## src/rtl/ly_edge_tagger.sv

```systemverilog
// Leading-edge tagger for stretched layer hits: one-clock edge pulses, per-bit
// high-run watchdog with sticky stuck flags, and a registered edge popcount.
module ly_edge_tagger #(
  parameter int unsigned WIDTH       = 224,
  parameter int unsigned RUNW        = 5,
  parameter int unsigned STUCK_LIMIT = 24,
  parameter int unsigned CNTW        = 8
) (
  input  logic             clock_i,
  input  logic             reset_n_i,
  input  logic [WIDTH-1:0] in_i,
  input  logic             clear_stuck_i,
  output logic [WIDTH-1:0] edge_o,
  output logic [WIDTH-1:0] stuck_o,
  output logic [CNTW-1:0]  nedges_o,
  output logic             any_stuck_o
);

  localparam int unsigned CNT_MAX = (1 << CNTW) - 1;

  logic [WIDTH-1:0] prev_q, prev_d;
  logic [WIDTH-1:0] edge_q, edge_d;
  logic [WIDTH-1:0] stuck_q, stuck_d;
  logic [RUNW-1:0]  run_q [WIDTH];
  logic [RUNW-1:0]  run_d [WIDTH];
  logic [CNTW-1:0]  nedges_q, nedges_d;
  logic             any_stuck_q, any_stuck_d;
  int unsigned      cnt;

  always_comb begin
    prev_d = in_i;
    // Masking uses the registered flag; a fresh rise always has run=0, so the
    // clock that sets stuck can never also carry an edge.
    edge_d = in_i & ~prev_q & ~stuck_q;
    for (int unsigned i = 0; i < WIDTH; i++) begin
      run_d[i]   = run_q[i];
      stuck_d[i] = stuck_q[i];
      if (!in_i[i]) begin
        run_d[i] = '0;
      end else if (clear_stuck_i) begin
        run_d[i] = '0;
      end else if (run_q[i] != '1) begin
        run_d[i] = run_q[i] + RUNW'(1);
      end
      if (clear_stuck_i) begin
        stuck_d[i] = 1'b0;
      end else if (in_i[i] && (run_q[i] == RUNW'(STUCK_LIMIT - 1))) begin
        stuck_d[i] = 1'b1;
      end
    end

    cnt = 0;
    for (int unsigned i = 0; i < WIDTH; i++) begin
      cnt = cnt + 32'(edge_q[i]);
    end
    nedges_d    = (cnt > CNT_MAX) ? '1 : CNTW'(cnt);
    any_stuck_d = |stuck_q;
  end

  always_ff @(posedge clock_i or negedge reset_n_i) begin
    if (!reset_n_i) begin
      prev_q      <= '0;
      edge_q      <= '0;
      stuck_q     <= '0;
      nedges_q    <= '0;
      any_stuck_q <= 1'b0;
      for (int unsigned i = 0; i < WIDTH; i++) begin
        run_q[i] <= '0;
      end
    end else begin
      prev_q      <= prev_d;
      edge_q      <= edge_d;
      stuck_q     <= stuck_d;
      nedges_q    <= nedges_d;
      any_stuck_q <= any_stuck_d;
      for (int unsigned i = 0; i < WIDTH; i++) begin
        run_q[i] <= run_d[i];
      end
    end
  end

  assign edge_o      = edge_q;
  assign stuck_o     = stuck_q;
  assign nedges_o    = nedges_q;
  assign any_stuck_o = any_stuck_q;

endmodule

```

## config.mk

```make
export PLATFORM = ihp-sg13g2
export DESIGN_NAME = ly_edge_tagger
export DESIGN_NICKNAME = d
export VERILOG_FILES = /design/src/rtl/ly_edge_tagger.sv
export SDC_FILE = /design/constraint.sdc
export NUM_CORES = 2
export LEC_CHECK = 0
export BUFFER_PORTS_ARGS = -buffer_cell sg13g2_buf_2
export CORE_MARGIN = 35
export CORE_UTILIZATION = 40
export CTS_CLUSTER_DIAMETER = 150
export DETAILED_ROUTE_END_ITERATION = 8
export SLEW_MARGIN = 20
export SYNTH_ARGS = -nofsm -noshare
export SYNTH_HDL_FRONTEND = slang
export SYNTH_SLANG_ARGS = --single-unit
```

## constraint.sdc

```tcl
create_clock -name clock_i -period 5 [get_ports clock_i]
set_input_delay 0.75 -clock clock_i [delete_from_list [all_inputs] [get_ports clock_i]]
set_output_delay 0.75 -clock clock_i [all_outputs]
set_load 0.05 [all_outputs]
```

; Word level (Yosys, flattened, before mapping)
; Index checks and enable logic that the tools add are counted.
[classes]
add_sub_neg = 447
order_cmp = 1
n_eq_ne = 672
n_mux = 1121
bitwise = 4
reduce_logical = 449
[op_table]
columns = cell, n
row1 = $add 32x1->32, 192
row2 = $mux 5, 672
row3 = $add 5x1->5 const B, 224
row4 = $eq 5x5->1 const B, 224
row5 = $ne 5x5->1 const B, 224
row6 = $ne 3x1->1 const B, 224
row7 = $and 224x224->224, 2
row8 = $mux 1, 448
row9 = $not 224->224, 2
row10 = $reduce_bool 2->1, 224
row11 = $logic_and 1x1->1, 224
row12 = $reduce_or 224->1, 1
row13 = $add 31x1->32, 1
row14 = $gt 32x8->1 const B, 1
row15 = $add 30x1->31, 1
row16 = $add 29x1->30, 1
row17 = $add 28x1->29, 1
row18 = $add 27x1->28, 1
row19 = $add 26x1->27, 1
row20 = $add 25x1->26, 1
row21 = $add 24x1->25, 1
row22 = $add 23x1->24, 1
row23 = $add 22x1->23, 1
row24 = $add 21x1->22, 1
row25 = 21 further kinds, 21
[word_totals]
regBits = 1801
input_bits = 227
out_inout_bits = 457
elab_cells = 3146

; Logic depth before layout (Yosys ltp)
[logic_depth]
word_depth = 225
depth_mapped = 29
mapped_depth_nobuf = 24

; Worst setup path before layout
; OpenSTA, ideal clock, no wires.
[synth_timing]
path_kind = register to register
startpoint = register edge_q[133] (netlist: edge_o[133])
endpoint = register nedges_q[4] (netlist: nedges_o[4])
setup_time_ps = 129
arrival_ps = 4067
t_required_ps = 4871
setup_slack_ps = 803
stages_incl_launch_ff = 29
path_buffers = 4
period_less_slack_ps = 4197
path_cell_list = dfrbpq_1 -> buf_16 -> xnor2_1 -> xnor2_1 -> xnor2_1 -> xnor2_1 -> xnor2_1 -> xnor2_1 -> xnor2_1 -> nand2_1 -> a21o_1 -> buf_4 -> xnor2_1 -> xnor2_1 -> xnor2_1 -> xnor2_1 -> xor2_1 -> xnor2_1 -> mux2_1 -> nor4_2 -> buf_4 -> a221oi_1 -> or3_2 -> buf_8 -> nor2_2 -> nor3_1 -> or3_1 -> a221oi_1 -> xnor2_1
[synth_between]
elab_chain_cells = 93
[synth_rtl]
columns = element, line
row1 = "start, declared", 22  ; logic [WIDTH-1:0] edge_q, edge_d;
row2 = "start signal, assigned", 72  ; edge_q <= edge_d;
row3 = $add 32x1->32 (*) (91 in series), 54  ; cnt = cnt + 32'(edge_q[i]);
row4 = $gt 32x8->1, 56  ; nedges_d = (cnt > CNT_MAX) ? '1 : CNTW'(cnt);
row5 = $mux 8 (*), 56
row6 = net nedges_d[4], 26  ; logic [CNTW-1:0] nedges_q, nedges_d;
row7 = "end signal, assigned", 74  ; nedges_q <= nedges_d;
row8 = "end, declared", 26
; The timed path passes the listed nets; every way through them passes the cells marked *.
; A chain may end at the register's enable or synchronous reset.

; Worst setup path after layout
[layout_timing]
startpoint = register edge_q[43] (netlist: edge_o[43])
endpoint = register nedges_q[4] (netlist: nedges_o[4])
[layout_between]
elab_chain_cells = 183
[layout_rtl]
columns = element, line
row1 = $add 32x1->32 (*) (181 in series), 54
row2 = $gt 32x8->1, 56
row3 = $mux 8 (*), 56
row4 = net nedges_d[4], 26
; Marked as above.

==> run summary <==
The worst hold path terminates at edge_o[24]. The cell accounting for the most synthesized area was sg13g2_dfrbpq_1. The synthesized design contains 1801 register bits.

Among all cell types in the netlist, the one instantiated most often is sg13g2_dfrbpq_1. The global-route total usage across every layer came out at 8.87%. The setup check on the worst reg-to-reg path leaves a slack of 0.32 ns. Initial antenna violation count: 19. The post-CTS clock slew at the launch and capture registers of the worst setup and hold paths was 0.03 ns; the number of optimization iterations in the first detailed-route pass was 5. The boundary pin count is 684, and the post-synthesis instance total is 9483. Of all nets on the critical path, the largest fanout is 7. Global routing finished with a remaining overflow of 0. CTS saw 1801 sinks. The clock network fraction of total power is 28.3%, and the maximum number of pins on one net before global-route repair is 17.

The worst register-to-register path begins at edge_o[43]. The count of final max-slew check failures came out at 0. The combinational family with the most area after synthesis was simple AND/OR/NAND/NOR gates. The flow ran to the end, but the final reports show violations. TritonCTS built the clock tree.

The synthesized netlist occupies a cell area of 158000 um2. The number of placed instances, taps included, is 9266. The violation count after the first detailed-routing iteration is 3809, and the global-route wire length before repair is 499000 um. The data required time at the worst endpoint is 5.33 ns. For this run, design rule violations remaining after detail routing come to 0.

The relative contribution of sequential cells to total power was 39.8%; the peak ir drop on the vdd network was 137000 uV. The run gives 165 as the number of rows created at floorplan. Ranked by total cell area, the synthesized netlist is headed by sg13g2_dfrbpq_1 (56%), sg13g2_buf_1 (5.8%), sg13g2_a21oi_1 (4.5%). Max-cap violations in this run came to 0. Relative to the synthesized area, the layout overhead comes to 9.69%. In this run the most critical hold path is launched from prev_q[24]. The logs give 14.7 uW for the leakage power and 44.3% for the share of the core filled with cells in the final layout. In the synthesized netlist the dominant register cell turns out to be sg13g2_dfrbpq_1. The achievable clock frequency is 0.214 GHz. At the later pin of the worst-skew pair, clock insertion delay measures 0.46 ns. In this run the remaining antenna-violating nets after routing total 0. At the end of the flow, the number of nets in the layout was 9834.

Counting distinct cell types in the post-synthesis netlist gives 37. Routability-driven placement finished with a final weighted congestion of 0.548. Summing the areas of all and, or, nand and nor instances in the mapped netlist gives 22.2% of the synthesized area. The synthesized netlist devotes 6.06% of its cell area to XOR and XNOR gates. The worst register-to-register path has a depth of 25.

For the number of max-fanout violations in the final report, the log shows 1. After clock tree synthesis, the repair step resized 0 gates. For the Yosys warning count, the log shows 1. Once the floorplan was initialized, standard cells occupied 40.4% of the core.

The logs give 0.226 ns for the final hold slack and 351000 um for the wire length reported by the detailed router. In this run the critical register-to-register path is captured at nedges_o[4]. Summing the areas of all compound-gate instances in the mapped netlist gives 7.33% of the synthesized area. The arrival time of the worst setup path is 5.00 ns. The final critical-path setup slack is 0.325 ns. The post-route netlist has 11.0% of its cells at a drive strength greater than 1. The path class of the tightest hold or removal check is register to register. After the flow finishes, the layout carries non-filler instances totaling 9647. Top-area cell type share of the netlist area: 55.7%. STA classifies the critical path startpoint as a register. Dividing the final minimum period by the clock period gives 93.5%. The post-detailed-placement half-perimeter wirelength is 283000 um. OpenSTA, run right after detailed placement, puts the worst setup slack at 0.165 ns. After detailed routing, the wire length on Metal2 is 180000 um.

The net switching power of the design is 14600 uW. The tools report the via count of the first global-routing pass as 61800. The worst setup path is of the register to register kind. The vias per cell is 6.59.

The tools report the master cell of the clock root buffer as sg13g2_buf_16. The final reports fail on fanout limit. The pin slew with the least headroom to its limit was 0.994 ns; the number of buffers inserted by port buffering was 683. The tools report the depth of the CTS H-tree as 6. Worst-case headroom to the max-slew limit: 60.4%. The run gives 9710 as the synthesized net count.

STA classifies the critical path endpoint as a register. Buffers inserted to repair hold after CTS numbered 0. The net switching share of the total power is 28.3%.

Counting the buffers created by CTS gives 308. The power density over the cells came out at 296 nW/um2. The run gives 0 as the final-report hold violation count. The number of cells on the worst hold path was 1. The total area inside the core boundary comes to 392000 um2. Of the post-synthesis cell area, the part taken by muxes is 0.149%.

The maximum clock path buffer count was 4; the height of the die was 699 um. The logs give 489000 um2 for the die outline area and 11100 um for the length of routed Metal4 wiring. The run gives 36900 uW as the internal power contribution. Ranked by instance count, the synthesized netlist is headed by sg13g2_dfrbpq_1 (1801), sg13g2_buf_1 (1274), sg13g2_nor2_1 (818). The synthesized area per cell is 16.7 um2, and the inserted tap cell count is 0. The die is 699 um wide. The tools report the routed length on Metal3 as 160000 um.

Setup total negative slack on the finished layout was measured at 0 ns. The clock period could shrink to 4.68 ns. After detailed routing, the average wire length per cell comes to 36.4 um. Final count of negative-setup-slack endpoints: 0. Across all layers, the routed design uses 63600 vias. The sequential area share after synthesis was 55.7%; the post-route clock skew was 0.0165 ns.

Combinational logic burns 31.9% of the power.
## repair_timing
action,CTS,global route
endpoints found under the hold margin,0,0
setup endpoints to repair,0,4
setup buffers,0,31
## area by class of cell
class                           count  area, um2
Inverter                          703       3830
Clock buffer                      339      15400
Antenna cell                        8       43.5
Multi-Input combinational cell   5675      56600
Fill cell                       22500     219000
Clock inverter                      3       23.6
Sequential cell                  1801      88200
Timing Repair Buffer             1118       9560
## per-layer routing
metal	GRT usage (%)	share of wire [%]	vias to the layer above
Metal3	14.7	45	1332
Metal4	0.285	3.2	32
Metal1	-	-	32500
Metal2	21.0	51	29700
Metal5	0	0.11	-
## critical path, stage by stage (launching register included)
cell and delay, ns:
sg13g2_dfrbpq_1 0.21, sg13g2_xor2_1 0.17, sg13g2_xnor2_1 0.13, sg13g2_xnor2_1 0.34
sg13g2_xnor2_1 0.34, sg13g2_xnor2_1 0.22, sg13g2_xnor2_1 0.21, sg13g2_xnor2_1 0.14
sg13g2_xnor2_1 0.19, sg13g2_xnor2_1 0.22, sg13g2_xnor2_1 0.20, sg13g2_xnor2_1 0.13
sg13g2_buf_2 0.12, sg13g2_nor2_2 0.06, sg13g2_a221oi_1 0.14, sg13g2_and4_1 0.26
sg13g2_nor2_1 0.06, sg13g2_mux2_1 0.13, sg13g2_nor4_2 0.31, sg13g2_a221oi_1 0.17
sg13g2_or3_2 0.25, sg13g2_nor2_2 0.07, sg13g2_nor3_1 0.05, sg13g2_or3_1 0.15
sg13g2_a221oi_1 0.15, sg13g2_xnor2_1 0.12
## how the worst max path moves through the flow
stage / start / end / slack (ns) / cells after the start
finish: edge_o[43] / nedges_o[4] / 0.32 / 25
global route: edge_o[43] / nedges_o[4] / -0.008 / 25
CTS: edge_o[135] / nedges_o[4] / 0.09 / 24
detailed placement: edge_o[135] / nedges_o[4] / 0.16 / 24
global placement: edge_o[133] / nedges_o[4] / 0.28 / 24
floorplan: edge_o[133] / nedges_o[4] / 0.80 / 28
## through the flow
stage | instance area, um2 | total power (uW)
2_1_floorplan | 158000 | 36500
3_3_place_gp | 158000 | 36200
3_5_place_dp | 158000 | 36200
4_1_cts | 173000 | 50800
5_1_grt | 174000 | 53000
6_report | 174000 | 51500
## cells in the final DEF, fill, tap and decap left out, types with 3 or more instances in the layout
master and count:
sg13g2_dfrbpq_1 1801, sg13g2_nor2_1 818, sg13g2_a21oi_1 786, sg13g2_inv_1 704, sg13g2_buf_2 694, sg13g2_nand2_1 591, sg13g2_nor3_1 466, sg13g2_buf_1 412
sg13g2_xnor2_1 360, sg13g2_o21ai_1 356, sg13g2_buf_16 338, sg13g2_xor2_1 301, sg13g2_nand4_1 260, sg13g2_nand2b_1 258, sg13g2_nand3_1 252, sg13g2_nor2b_1 250
sg13g2_and3_1 235, sg13g2_nand3b_1 230, sg13g2_and4_1 228, sg13g2_nor4_1 60, sg13g2_or2_1 54, sg13g2_a21o_1 46, sg13g2_and2_1 36, sg13g2_a22oi_1 30
sg13g2_a221oi_1 20, sg13g2_mux2_1 13, sg13g2_buf_8 12, sg13g2_or3_1 10, sg13g2_antennanp 8, sg13g2_or4_1 3, sg13g2_a21oi_2 3
## cell families (layout without fill, tap and decap cells)
logic type | count (synthesis) | count (layout)
AND/OR/NAND/NOR | 3760 | 3760
buffers and inverters | 2007 | 2163
flip-flops | 1801 | 1801
AO/OA/AOI/OAI | 1241 | 1241
XOR/XNOR | 661 | 661
multiplexers | 13 | 13
other | 0 | 8
## state kept, by name (all words and copies together) (netlist names)
signal,flops
stuck_o,224
prev_q,224
edge_o,224
any_stuck_o,1
run_q,1120
nedges_o,8
## power groups by stage
| stage | Sequential [uW] | Combinational (uW) | Clock [uW] |
|---|---|---|---|
| detailed placement | 20700 | 15600 | 0 |
| global placement | 20600 | 15600 | 0 |
| floorplan | 21000 | 15500 | 0 |
| global route | 20500 | 17300 | 15200 |
| finish | 20500 | 16400 | 14600 |
| CTS | 20500 | 15600 | 14600 |
No activity file was read; power rests on OpenSTA's default activity.
